[config.mk]
export PLATFORM = asap7
export DESIGN_NAME = tinyqv_mem_arbiter
export DESIGN_NICKNAME = d
export VERILOG_FILES = /design/src/rtl/tinyqv_mem_pkg.sv /design/src/rtl/tinyqv_mem_arbiter.sv
export SDC_FILE = /design/constraint.sdc
export NUM_CORES = 1
export LEC_CHECK = 0
export BUFFER_PORTS_ARGS = -buffer_cell BUFx2_ASAP7_75t_R
export CAP_MARGIN = 20
export CORE_UTILIZATION = 30
export CORNER = BC
export DETAILED_ROUTE_END_ITERATION = 6
export HOLD_SLACK_MARGIN = 12.0
export PLACE_DENSITY_LB_ADDON = 0.1
export SYNTH_ARGS = -nofsm -noshare
export SYNTH_HDL_FRONTEND = slang
export SYNTH_SLANG_ARGS = --single-unit
[constraint.sdc]
# times in ps, capacitances in fF
create_clock -name clk -period 241 [get_ports clk]
set_input_delay 48.2 -clock clk [delete_from_list [all_inputs] [get_ports clk]]
set_output_delay 48.2 -clock clk [all_outputs]
set_load 0.5 [all_outputs]
[src/rtl/tinyqv_mem_pkg.sv]
// Shared encodings and helpers for the TinyQV memory arbiter.
package tinyqv_mem_pkg;

    localparam logic [1:0] ST_IDLE  = 2'd0;
    localparam logic [1:0] ST_INSTR = 2'd1;
    localparam logic [1:0] ST_DATA  = 2'd2;
    localparam logic [1:0] ST_RESP  = 2'd3;

    typedef enum logic [1:0] {
        S_IDLE  = ST_IDLE,
        S_INSTR = ST_INSTR,
        S_DATA  = ST_DATA,
        S_RESP  = ST_RESP
    } state_t;

    localparam logic [1:0] SIZE_BYTE = 2'b00;
    localparam logic [1:0] SIZE_HALF = 2'b01;
    localparam logic [1:0] SIZE_WORD = 2'b10;

    // Width needed to hold a burst count that saturates at max_burst.
    function automatic int burst_cnt_w(input int max_burst);
        return (max_burst < 1) ? 1 : $clog2(max_burst + 1);
    endfunction

endpackage

[src/rtl/tinyqv_mem_arbiter.sv]
// Arbitrates the single external memory port between instruction fetch and load/store,
// with data priority bounded by a burst limit and flush-aware fetch completion.
module tinyqv_mem_arbiter
    import tinyqv_mem_pkg::*;
#(
    parameter int ADDR_W     = 28,
    parameter int PC_W       = 24,
    parameter int MAX_DBURST = 4
) (
    input  logic              clk,
    input  logic              rst,
    input  logic              instr_req,
    input  logic [PC_W-1:0]   instr_addr,
    input  logic              instr_flush,
    output logic [31:0]       instr_data,
    output logic              instr_ready,
    input  logic              data_rd_req,
    input  logic              data_wr_req,
    input  logic [ADDR_W-1:0] data_addr,
    input  logic [1:0]        data_size,
    input  logic [31:0]       data_wdata,
    output logic [31:0]       data_rdata,
    output logic              data_ready,
    output logic              mem_start,
    output logic              mem_write,
    output logic [ADDR_W-1:0] mem_addr,
    output logic [1:0]        mem_size,
    output logic [31:0]       mem_wdata,
    input  logic [31:0]       mem_rdata,
    input  logic              mem_done
);

    localparam int CNT_W = burst_cnt_w(MAX_DBURST);
    localparam logic [CNT_W-1:0] BURST_MAX = CNT_W'(MAX_DBURST);

    state_t            state_q,       state_d;
    logic [CNT_W-1:0]  burst_q,       burst_d;
    logic              discard_q,     discard_d;
    logic              mem_start_q,   mem_start_d;
    logic              mem_write_q,   mem_write_d;
    logic [ADDR_W-1:0] mem_addr_q,    mem_addr_d;
    logic [1:0]        mem_size_q,    mem_size_d;
    logic [31:0]       mem_wdata_q,   mem_wdata_d;
    logic [31:0]       instr_data_q,  instr_data_d;
    logic              instr_ready_q, instr_ready_d;
    logic [31:0]       data_rdata_q,  data_rdata_d;
    logic              data_ready_q,  data_ready_d;
    logic              data_req;

    function automatic logic [CNT_W-1:0] burst_inc(input logic [CNT_W-1:0] cnt);
        return (cnt >= BURST_MAX) ? BURST_MAX : cnt + CNT_W'(1);
    endfunction

    assign data_req = data_rd_req | data_wr_req;

    always_comb begin
        state_d       = state_q;
        burst_d       = burst_q;
        discard_d     = discard_q;
        mem_start_d   = 1'b0;
        mem_write_d   = mem_write_q;
        mem_addr_d    = mem_addr_q;
        mem_size_d    = mem_size_q;
        mem_wdata_d   = mem_wdata_q;
        instr_data_d  = instr_data_q;
        instr_ready_d = 1'b0;
        data_rdata_d  = data_rdata_q;
        data_ready_d  = 1'b0;

        unique case (state_q)
            S_IDLE: begin
                if (data_req && (burst_q < BURST_MAX || !instr_req)) begin
                    state_d     = S_DATA;
                    mem_start_d = 1'b1;
                    mem_write_d = data_wr_req;
                    mem_addr_d  = data_addr;
                    mem_size_d  = data_size;
                    mem_wdata_d = data_wdata;
                    // The burst only counts grants that actually kept fetch waiting.
                    burst_d     = instr_req ? burst_inc(burst_q) : '0;
                end else if (instr_req && !instr_flush) begin
                    state_d     = S_INSTR;
                    mem_start_d = 1'b1;
                    mem_write_d = 1'b0;
                    mem_addr_d  = ADDR_W'(instr_addr);
                    mem_size_d  = SIZE_WORD;
                    burst_d     = '0;
                    discard_d   = 1'b0;
                end
            end
            S_INSTR: begin
                if (instr_flush) begin
                    discard_d = 1'b1;
                end
                if (mem_done) begin
                    state_d       = S_RESP;
                    instr_ready_d = !(discard_q || instr_flush);
                    instr_data_d  = mem_rdata;
                end
            end
            S_DATA: begin
                if (mem_done) begin
                    state_d      = S_RESP;
                    data_ready_d = 1'b1;
                    if (!mem_write_q) begin
                        data_rdata_d = mem_rdata;
                    end
                end
            end
            S_RESP: begin
                state_d = S_IDLE;
            end
            default: begin
                state_d = S_IDLE;
            end
        endcase
    end

    always_ff @(posedge clk) begin
        if (rst) begin
            state_q       <= S_IDLE;
            burst_q       <= '0;
            discard_q     <= 1'b0;
            mem_start_q   <= 1'b0;
            mem_write_q   <= 1'b0;
            mem_addr_q    <= '0;
            mem_size_q    <= '0;
            mem_wdata_q   <= '0;
            instr_data_q  <= '0;
            instr_ready_q <= 1'b0;
            data_rdata_q  <= '0;
            data_ready_q  <= 1'b0;
        end else begin
            state_q       <= state_d;
            burst_q       <= burst_d;
            discard_q     <= discard_d;
            mem_start_q   <= mem_start_d;
            mem_write_q   <= mem_write_d;
            mem_addr_q    <= mem_addr_d;
            mem_size_q    <= mem_size_d;
            mem_wdata_q   <= mem_wdata_d;
            instr_data_q  <= instr_data_d;
            instr_ready_q <= instr_ready_d;
            data_rdata_q  <= data_rdata_d;
            data_ready_q  <= data_ready_d;
        end
    end

    assign instr_data  = instr_data_q;
    assign instr_ready = instr_ready_q;
    assign data_rdata  = data_rdata_q;
    assign data_ready  = data_ready_q;
    assign mem_start   = mem_start_q;
    assign mem_write   = mem_write_q;
    assign mem_addr    = mem_addr_q;
    assign mem_size    = mem_size_q;
    assign mem_wdata   = mem_wdata_q;

endmodule

## After elaboration in Yosys (flattened, before gate mapping)

Cells that the tools add are included.

- Flip-flop bits (word level): 136
- Bits of input ports: 125
- Output and inout port bits: 130
- Logic and storage cells: 69

- Add/sub/neg operators: 1
- $lt $le $gt $ge: 2
- Eq/ne operators: 8
- Muxes and demuxes: 20
- Bitwise gates (word level): 6
- Reductions and logical operators: 20

Operators with widths:

| operator | count |
|---|---|
| $mux W28 | 2 |
| $mux W3 | 4 |
| $mux W2 | 5 |
| $reduce_and A2 Y1 | 4 |
| $mux W1 | 7 |
| $ne A2 B2 Y1 const B | 3 |
| $pmux W2 S3 | 1 |
| $reduce_or A2 Y1 | 3 |
| $not A1 Y1 | 5 |
| $eq A2 B2 Y1 const B | 2 |
| $reduce_and A4 Y1 | 1 |
| $reduce_bool A2 Y1 | 2 |
| $add A3 B1 Y3 const B | 1 |
| $ge A3 B3 Y1 const B | 1 |
| $logic_not A1 Y1 | 3 |
| $lt A3 B3 Y1 const B | 1 |
| $ne A3 B3 Y1 const B | 1 |
| $reduce_and A3 Y1 | 1 |
| $reduce_or A3 Y1 | 1 |
| $eq A2 B1 Y1 const B | 1 |
| $logic_and A1 B1 Y1 | 2 |
| $logic_not A2 Y1 | 1 |
| $logic_or A1 B1 Y1 | 2 |
| $ne A2 B1 Y1 const B | 1 |
| 2 further kinds | 2 |

## Longest topological paths before layout

Gate-level depths: netlist of run 1.

- Word-level depth: 5
- Mapped depth: 7
- Mapped depth without buffers: 4

## Least setup slack after synthesis of run 1

Ideal clock, no wire load.

- Kind: register -> register
- Start point: reg state_q[0]
- End point: reg data_rdata_q[10], in the netlist data_rdata[10]
- Setup time: 15.2 ps
- Arrival: 162.2 ps
- Data required time: 225.8 ps
- Path slack: 63.6 ps
- Stages on the path, launching flop included: 7
- Buffers on the path: 2
- Cell sequence: DFFHQNx1 > INVx1 > OR4x1 > BUFx6f > BUFx4f > NAND2x1 > OA211x2

- Cells in the longest elaborated chain, start to end: 2

RTL lines:

| item | RTL line | RTL |
|---|---|---|
| from (decl) | tinyqv_mem_arbiter.sv:36 | `state_t state_q, state_d;` |
| from (signal assigned) | tinyqv_mem_arbiter.sv:134 | `state_q <= state_d;` |
| $eq A2 B2 Y1 | tinyqv_mem_arbiter.sv:70 | `unique case (state_q)` |
| $reduce_and A3 Y1 (no line) | n/a |  |
| to (signal assigned) | tinyqv_mem_arbiter.sv:144 | `data_rdata_q <= data_rdata_d;` |
| to (decl) | tinyqv_mem_arbiter.sv:46 | `logic [31:0] data_rdata_q, data_rdata_d;` |

Every way passes these cells.
A chain may end at the register's enable or synchronous reset.

## Worst setup path in the final report of run 1

- Start point: reg state_q[0]
- End point: reg data_rdata_q[25], in the netlist data_rdata[25]

The elaborated chain is that of the path after synthesis.

==> results of run 1 <==
==> power breakdown <==
part / leakage, nW / switching, W / internal, W
sequential: 22.1 / 0.0000463 / 0.000970
combinational: 45.3 / 0.000226 / 0.000295
clock: 5.38 / 0.000368 / 0.000617
==> Yosys cell counts <==
library cell  number  area, um^2
AOI21x1           28        3.27
AND3x1             1      0.0875
AO32x1             6       0.700
AND2x2             9       0.787
OR3x1              1      0.0875
BUFx4f             4       0.467
OA211x2           98        11.4
BUFx4              1       0.102
INVx1            188        8.22
AND4x2             1       0.117
NOR2x1             4       0.350
OR4x1              3       0.306
OR2x2             28        2.45
AO221x1           48        7.00
OR2x4              5       0.583
NAND2x2            1       0.146
INVx3              1      0.0729
NAND2x1           65        5.69
AO221x2            1       0.160
OA21x2            51        5.21
BUFx3              4       0.350
OA22x2             1       0.146
BUFx2             44        3.21
DFFHQNx1         136        39.7
AO21x1             7       0.612
AOI211x1           1       0.175
OAI21x1            2       0.233
OR3x2              2       0.204
BUFx6f             9        1.31
==> layer usage <==
| metal | track usage (%) | share of wire [%] |
|---|---|---|
| M3 | 13.0 | 42 |
| M5 | 2.95 | 5.7 |
| M4 | 2.97 | 8.6 |
| M2 | 17.5 | 43 |
| M7 | 0 | 0 |
| M6 | 0 | 0 |
==> logic make-up after synthesis <==
family / after synthesis / synth area share, %
AO/OA/AOI/OAI: 243 / 31.1
flip-flops: 136 / 42.6
AND/OR/NAND/NOR: 120 / 11.6
buffers and inverters: 251 / 14.7
==> metrics by stage <==
| step | total power [W] | worst slack, ps | util (%) | std cells |
|---|---|---|---|---|
| final | 0.00252 | 21.3 | 40.4 | 1187 |
| after global routing | 0.00260 | 20.5 | 40.4 | 1187 |
| after CTS | 0.00255 | 40.7 | 40.4 | 1187 |
| after detailed placement | 0.00154 | 33.2 | 37.0 | 1090 |
| after global placement | 0.00154 | 33.9 | 37.0 | 1090 |
| after floorplan | 0.00139 | 63.6 | - | 750 |
==> layout make-up <==
| type | count | area, um^2 | share of cell area [%] |
|---|---|---|---|
| Inverter | 189 | 8.31 | 6.78 |
| Multi-Input combinational cell | 363 | 39.7 | 32.4 |
| Clock buffer | 24 | 5.13 | 4.19 |
| Sequential cell | 136 | 39.7 | 32.3 |
| Tap cell | 128 | 3.73 | 3.04 |
| Clock inverter | 7 | 0.598 | 0.488 |
| Timing Repair Buffer | 340 | 25.4 | 20.7 |
==> registers in the layout, indices dropped and copies added, names as in the netlist, 2 cells and up <==
register / cells
mem_addr: 28
instr_data: 32
mem_wdata: 32
data_rdata: 32
burst_q: 3
mem_size: 2
state_q: 2
==> how the worst min path moves through the flow <==
| stage | startpoint | end | slack, ps | cells past startpoint |
|---|---|---|---|---|
| 6_report | mem_rdata[18] | data_rdata[18] | 19 | 3 |
| 5_1_grt | mem_rdata[24] | data_rdata[24] | 15 | 3 |
| 4_1_cts | mem_rdata[1] | instr_data[1] | 16 | 3 |
| 3_5_place_dp | discard_q | instr_ready | 45 | 3 |
| 3_3_place_gp | discard_q | instr_ready | 45 | 3 |
| 2_1_floorplan | discard_q | instr_ready | 43 | 3 |
==> critical path, delay by kind of cell (launching register included) <==
family / cells / cell delay [ps]
buf+inv: 2 / 36
flops: 1 / 56
simple gates: 2 / 58
compound gates: 1 / 22
==> flow_summary.json, run 1 <==
{
  "clkLatencyLatePin_ps": 62,
  "design.core.area_um2": 303,
  "io_pins": 255,
  "stdcell_area_um2": 123,
  "clk_path_buf_depth": 2,
  "final_net_count": 1172,
  "ir_drop_uv": 6830,
  "wl_m4_um": 202,
  "gr-total-overflow": 0,
  "leakage_nw": 72.8,
  "yosysWarningCount": 1,
  "antenna_cells": 0,
  "cts_tree": "built",
  "gp_congestion": 0.536,
  "finalSetupTns_ps": 0,
  "tightestPinTransition_ps": 127,
  "skew_ps": 3.17,
  "timing.slew.headroom_pct": 60.2,
  "synth_nets": 875,
  "m3_length_um": 994,
  "grt_max_degree": 71,
  "finalHoldWorstSlack_ps": 18.6,
  "hold_violations": 0,
  "finalCritPeriodShare_pct": 91.2,
  "crit_path_top_delay_cell": "DFFHQNx1",
  "grt_first_pass_wirelength_mm": 3.63,
  "cp_max_fo": 53,
  "grt.total_usage_pct": 7.37,
  "clock-sinks": 136,
  "wl_per_cell_um": 1.97,
  "crit_required_ps": 293,
  "critPathLaunch": "state_q[0]",
  "cts_root_buf": "BUFx4",
  "route.detailed.drc": 0,
  "syn_area_um2": 93.1,
  "syn_to_final_growth_pct": 31.7,
  "dr.pass1.iters": 4,
  "drv_cap": 0,
  "r2r_end": "data_rdata[25]",
  "fp.dieH_um": 19.6,
  "rsz0062_at_grt": "false",
  "die-area_um2": 385,
  "first_global_vias": 6967,
  "setup_viol": 0,
  "layout_common_cells": "321 x BUFx2, 187 x INVx1, 136 x DFFHQNx1",
  "drtAntennaViolNets": 0,
  "avgSynthCellArea_um2": 0.124,
  "final_layout_size_suffix_gt1_share_pct": 53.9,
  "crit_chain": "INVx1, OR4x2, BUFx6f, NAND2x1, OA211x2",
  "maxSlewViolCount": 0,
  "placed_area_um2": 112,
  "hpwl_mm": 1.66,
  "rrSetupSlack_ps": 21,
  "fill_cells": 1624,
  "wirelength_m2_mm": 1.01,
  "endpoint_kind": "flop",
  "synth-seq-cells": 136,
  "status": "complete, no violations",
  "htreeDepth": 4,
  "path_class": "flop to flop",
  "cts_hold_buf": 66,
  "synthDistinctLibCells": 29,
  "layout_commonest_cell": "BUFx2",
  "ys_seq_area_share_pct": 42.6,
  "rows": 64,
  "arrival_ps": 272,
  "rr_startpoint": "state_q[0]",
  "drt_iter0_markers": 195,
  "start_util_pct": 30.7,
  "cts_setup_buffers": 0,
  "synth_cells": 750,
  "startpoint_type": "flop",
  "power_density_nw_per_um2": 20600,
  "max_clock_freq_mhz": 4550,
  "fp.dieW_um": 19.6,
  "clk_pin_slew_ps": 12,
  "vias": 7447,
  "slowest_delay_ps": 56,
  "via_per_inst": 6.27,
  "r2r_cells": 5,
  "critPathCapture": "data_rdata[25]",
  "cts.repair.resized": 0,
  "port_buffers": 254,
  "cts_buffers": 17,
  "wl_mm": 2.34,
  "hold_path_class": "primary input to flop",
  "period_minus_slack_ps": 220
}
(Power assumes the default switching activity.)
==> run 2: changes to the inputs <==
PLACE_DENSITY = 0.54   (was unset)
PLACE_DENSITY_LB_ADDON = unset   (was 0.1)
==> run 2 against run 1 <==
Against the previous run: sequential cell count stayed put; sequential share of layout area is 0.46 points lower; critical path depth is 1 higher; setup slack better by 20 ps; routed wire length is 0.94% higher; clock power is 12% higher; clock-buffer cell count stayed put; clock skew is 2.9 ps higher; via count is 0.89% higher; total power is 4.6% higher; utilization is 0.58 points higher; design area is 1.4% higher; critical path type unchanged; largest cell class unchanged.
==> flow_summary.json, run 2 (synthesized netlist as in run 1, its figures left out) <==
{
  "hpwl_mm": 1.74,
  "final_net_count": 1180,
  "design.core.area_um2": 303,
  "final_layout_size_suffix_gt1_share_pct": 54.3,
  "power_density_nw_per_um2": 21200,
  "fp.dieH_um": 19.6,
  "grt_max_degree": 53,
  "leakage_nw": 74.2,
  "timing.slew.headroom_pct": 76.7,
  "grt.total_usage_pct": 7.36,
  "status": "complete, no violations",
  "vias": 7513,
  "crit_required_ps": 294,
  "clk_path_buf_depth": 2,
  "via_per_inst": 6.28,
  "skew_ps": 6.06,
  "die-area_um2": 385,
  "fp.dieW_um": 19.6,
  "layout_commonest_cell": "BUFx2",
  "startpoint_type": "flop",
  "gr-total-overflow": 0,
  "rsz0062_at_grt": "false",
  "rows": 64,
  "cts_root_buf": "BUFx4",
  "syn_to_final_growth_pct": 33.6,
  "hold_violations": 0,
  "dr.pass1.iters": 4,
  "hold_path_class": "primary input to flop",
  "gp_congestion": 0.543,
  "cts_setup_buffers": 0,
  "arrival_ps": 253,
  "first_global_vias": 6982,
  "ir_drop_uv": 8060,
  "cts_tree": "built",
  "start_util_pct": 30.7,
  "path_class": "flop to flop",
  "clkLatencyLatePin_ps": 64,
  "clock-sinks": 136,
  "cts_buffers": 17,
  "layout_common_cells": "319 x BUFx2, 187 x INVx1, 136 x DFFHQNx1",
  "totalPowerFinal_w": 0.00264,
  "wl_mm": 2.36,
  "stdcell_area_um2": 124,
  "io_pins": 255,
  "htreeDepth": 4,
  "maxSlewViolCount": 0,
  "port_buffers": 254,
  "drtAntennaViolNets": 0,
  "period_minus_slack_ps": 200,
  "route.detailed.drc": 0,
  "tightestPinTransition_ps": 74.6,
  "r2r_cells": 6,
  "cp_max_fo": 20,
  "min_path_cells": 3,
  "endpoint_kind": "flop",
  "drt_iter0_markers": 216,
  "finalSetupTns_ps": 0,
  "placed_area_um2": 113,
  "clk_pin_slew_ps": 14,
  "grt_first_pass_wirelength_mm": 3.59,
  "finalCritPeriodShare_pct": 83.0,
  "antenna_cells": 0,
  "max_clock_freq_mhz": 5000,
  "wl_per_cell_um": 1.97,
  "drv_cap": 0,
  "cts.repair.resized": 0,
  "setup_viol": 0
}
==> run 2: cell count changes in the layout (fill, tap and decap cells not counted), moves of 2 or more <==
cell,change
BUFx12,-3
BUFx2,-2
BUFx24,+3
BUFx3,+8
==> run 2: per-layer routing <==
layer	wire, um	track usage, %	share of wire (%)	up-vias
M6	0	0	0	0
M5	113	2.70	4.8	2
M2	1020	18.1	43	3825
M1	-	-	-	3085
M3	942	12.1	40	479
M4	285	3.64	12	122
M7	0	0	0	-
==> run 2: critical path: stages (launching register included) <==
cell and delay [ps]:
DFFHQNx1 49, INVx3 9, BUFx3 21, AO21x1 28, NOR2x1 21, BUFx3 29, OA211x2 25
==> run 2: final timing paths <==
check / start / endpoint / slack (ps)
max: burst_q[2] / mem_wdata[16] / 41
min: mem_rdata[17] / instr_data[17] / 18
max reg2reg: burst_q[2] / mem_wdata[16] / 41
min reg2reg: discard_q / instr_ready / 46
==> run 2: area by class of cell <==
class                   instances  area, um^2
fillers                      1608         179
multi-input cells             363        39.7
flip-flops and latches        136        39.7
repair buffers                348        26.2
inverters                     189        8.31
clock buffers                  24        5.79
well taps                     128        3.73
clock inverters                 8       0.933
==> run 2: metrics by stage <==
| stage | util [%] | setup WS, ps | instances | hold slack, ps |
|---|---|---|---|---|
| 2_1_floorplan | - | 63.6 | 750 | 42.8 |
| 3_3_place_gp | 37.2 | 35.8 | 1099 | 45.5 |
| 3_5_place_dp | 37.2 | 34.0 | 1099 | 45.8 |
| 4_1_cts | 41.0 | 42.8 | 1195 | 12.0 |
| 5_1_grt | 41.0 | 32.7 | 1196 | 13.2 |
| 6_report | 41.0 | 41.0 | 1196 | 17.5 |
==> run 2: where the power goes <==
group / leakage [nW] / internal, W / switching [W]
Sequential: 22.1 / 0.000970 / 0.0000462
Combinational: 45.9 / 0.000300 / 0.000229
Clock: 6.21 / 0.000709 / 0.000387
Total: 74.2 / 0.00198 / 0.000663
==> run 2: timing repair <==
action,in CTS,in global routing
endpoints found under the setup margin,0,0
hold endpoints to repair,96,1
hold buffers,64,1
==> run 3: changes to the inputs <==
PLACE_DENSITY = 0.55   (was 0.54)
clock period = 180 ps   (was 241 ps; I/O delays follow)
==> run 3 against run 2 <==
Against the previous run: register-to-register slack worse by 37 ps; routed wire length rose by 6.6%; critical endpoint is now instr_data[19]; cell count increased by 10%; largest cell class unchanged; sequential power increased by 33%; non-clock buffer count up 126; hold slack got worse by 2.1 ps; clock skew down 0.38 ps; critical path type unchanged; clock-buffer cell count is the same; global-route usage increased by 0.60 points; total power is 35% higher; via count grew 9.9%; setup slack got worse by 37 ps.
==> flow_summary.json, run 3 (synthesized netlist as in run 1, its figures left out) <==
{
  "status": "complete, no violations",
  "start_util_pct": 30.7,
  "skew_ps": 5.68,
  "grt.total_usage_pct": 7.96,
  "clk_path_buf_depth": 2,
  "path_class": "flop to flop",
  "layout_commonest_cell": "BUFx2",
  "m3_length_mm": 1.06,
  "multi_input_area_um2": 39.8,
  "ir_drop_uv": 9260,
  "slowest_delay_ps": 54,
  "die-area_um2": 385,
  "stdcell_count": 1321,
  "clk_pin_slew_ps": 13,
  "cts_root_buf": "BUFx4",
  "final_layout_size_suffix_gt1_share_pct": 59.3,
  "hold_path.startpoint": "data_wdata[4]",
  "arrival_ps": 231,
  "design.core.area_um2": 303,
  "fp.dieW_um": 19.6,
  "layout_common_cells": "435 x BUFx2, 186 x INVx1, 135 x DFFHQNx1",
  "cts_buffers": 17,
  "syn_to_final_growth_pct": 44.5,
  "maxSlewViolCount": 0,
  "first_global_vias": 7737,
  "wl_mm": 2.52,
  "rr_startpoint": "state_q[0]",
  "wirelength_m2_mm": 1.02,
  "io_pins": 255,
  "route.detailed.drc": 0,
  "dp_cells": 1109,
  "fill_cells": 1576,
  "crit_required_ps": 234,
  "clock-sinks": 136,
  "fp.dieH_um": 19.6,
  "via_per_inst": 6.25,
  "power_density_nw_per_um2": 26600,
  "hpwl_mm": 1.75,
  "crit_buf_inv": 2,
  "hold_path_class": "primary input to flop",
  "tightestPinTransition_ps": 57.6,
  "wl_per_cell_um": 1.91,
  "finalSetupTns_ps": 0,
  "timing.slew.headroom_pct": 82.0,
  "port_buffers": 254,
  "rsz0062_at_grt": "true",
  "min_path_cells": 3,
  "crit_path_top_delay_cell": "DFFHQNx2",
  "r2r_cells": 5,
  "leakage_nw": 81.5,
  "rrSetupSlack_ps": 4,
  "drv_cap": 0,
  "rows": 64,
  "max_clock_freq_mhz": 5670,
  "r2r_end": "instr_data[19]",
  "cts_setup_buffers": 0,
  "hold_violations": 0,
  "setup_viol": 0,
  "gp_congestion": 0.556,
  "crit_chain": "BUFx3, OR3x2, BUFx6f, NAND2x1, OA211x2",
  "clkLatencyLatePin_ps": 64,
  "dr.pass1.iters": 4,
  "register_area_um2": 39.7,
  "antenna_cells": 0,
  "endpoint_kind": "flop",
  "finalCritPeriodShare_pct": 98.0,
  "gr-total-overflow": 0,
  "grt_first_pass_wirelength_mm": 3.94,
  "drt_iter0_markers": 258,
  "wl_m4_um": 334,
  "whs_endpoint": "mem_wdata[4]",
  "htreeDepth": 4,
  "cts_tree": "built",
  "vias": 8260,
  "period_minus_slack_ps": 176,
  "cp_max_fo": 28,
  "critical-path-top-delay-family": "flip-flops",
  "grt_max_degree": 74,
  "startpoint_type": "flop",
  "drtAntennaViolNets": 0,
  "final_net_count": 1306
}
[run 3: changes by cell type in the layout (fill, tap and decap cells not counted), sizes merged]
cell	previous run	this run
BUF	372	498
CKINVDC	1	2
INV	196	194
[run 3: repair_timing]
item                                   in CTS  in global routing
gates resized for setup                     0                  5
hold buffers                              180                  1
setup endpoints to repair                   0                 57
endpoints found under the hold margin     126                  1
[run 3: worst max path at each step]
stage / slack, ps / depth (start not counted) / from / endpoint
floorplan: 3 / 6 / state_q[0] / data_rdata[10]
global placement: -1 / 5 / state_q[0] / data_rdata[16]
detailed placement: -1 / 5 / state_q[0] / data_rdata[18]
CTS: 3 / 5 / state_q[0] / data_rdata[18]
global route: -0.8 / 5 / state_q[0] / mem_wdata[1]
finish: 4 / 5 / state_q[0] / instr_data[19]
[run 3: where the power goes]
group | internal (W) | switching, W | total [W]
clock | 0.000903 | 0.000519 | 0.00142
combinational | 0.000463 | 0.000330 | 0.000792
sequential | 0.00130 | 0.0000617 | 0.00136
total | 0.00266 | 0.000910 | 0.00357
[run 3: metal layers]
metal  track usage [%]  part of all wire (%)
M2                18.9                    40
M4                3.77                    13
M6                   0                     0
M5                2.46                   4.3
M3                14.1                    42
M7                   0                     0
[run 3: worst reg2reg max path, stage delays in order (launching register included)]
cell	delay [ps]
DFFHQNx2	54
BUFx3	20
OR3x2	30
BUFx6f	25
NAND2x1	17
OA211x2	20
[run 3: final cells by class]
cell class / count / share of cell area (%)
inverter: 189 / 6.19
tap: 128 / 2.77
clock inverter: 7 / 0.856
sequential: 136 / 29.5
multi-input combinational: 363 / 29.6
clock buffer: 24 / 4.08
timing repair buffer: 474 / 27.1
[run 3: stage by stage]
stage          hold slack (ps)  utilization [%]  setup WS [ps]  cell area [um^2]  power, W
2_1_floorplan             38.2                -           2.64              93.1   0.00186
3_3_place_gp              45.0             37.8          -1.12               115   0.00209
3_5_place_dp              45.1             37.8          -1.26               115   0.00209
4_1_cts                   12.3             44.3           3.00               134   0.00360
5_1_grt                   12.1             44.4         -0.768               135   0.00367
6_report                  15.4             44.4           3.51               135   0.00357
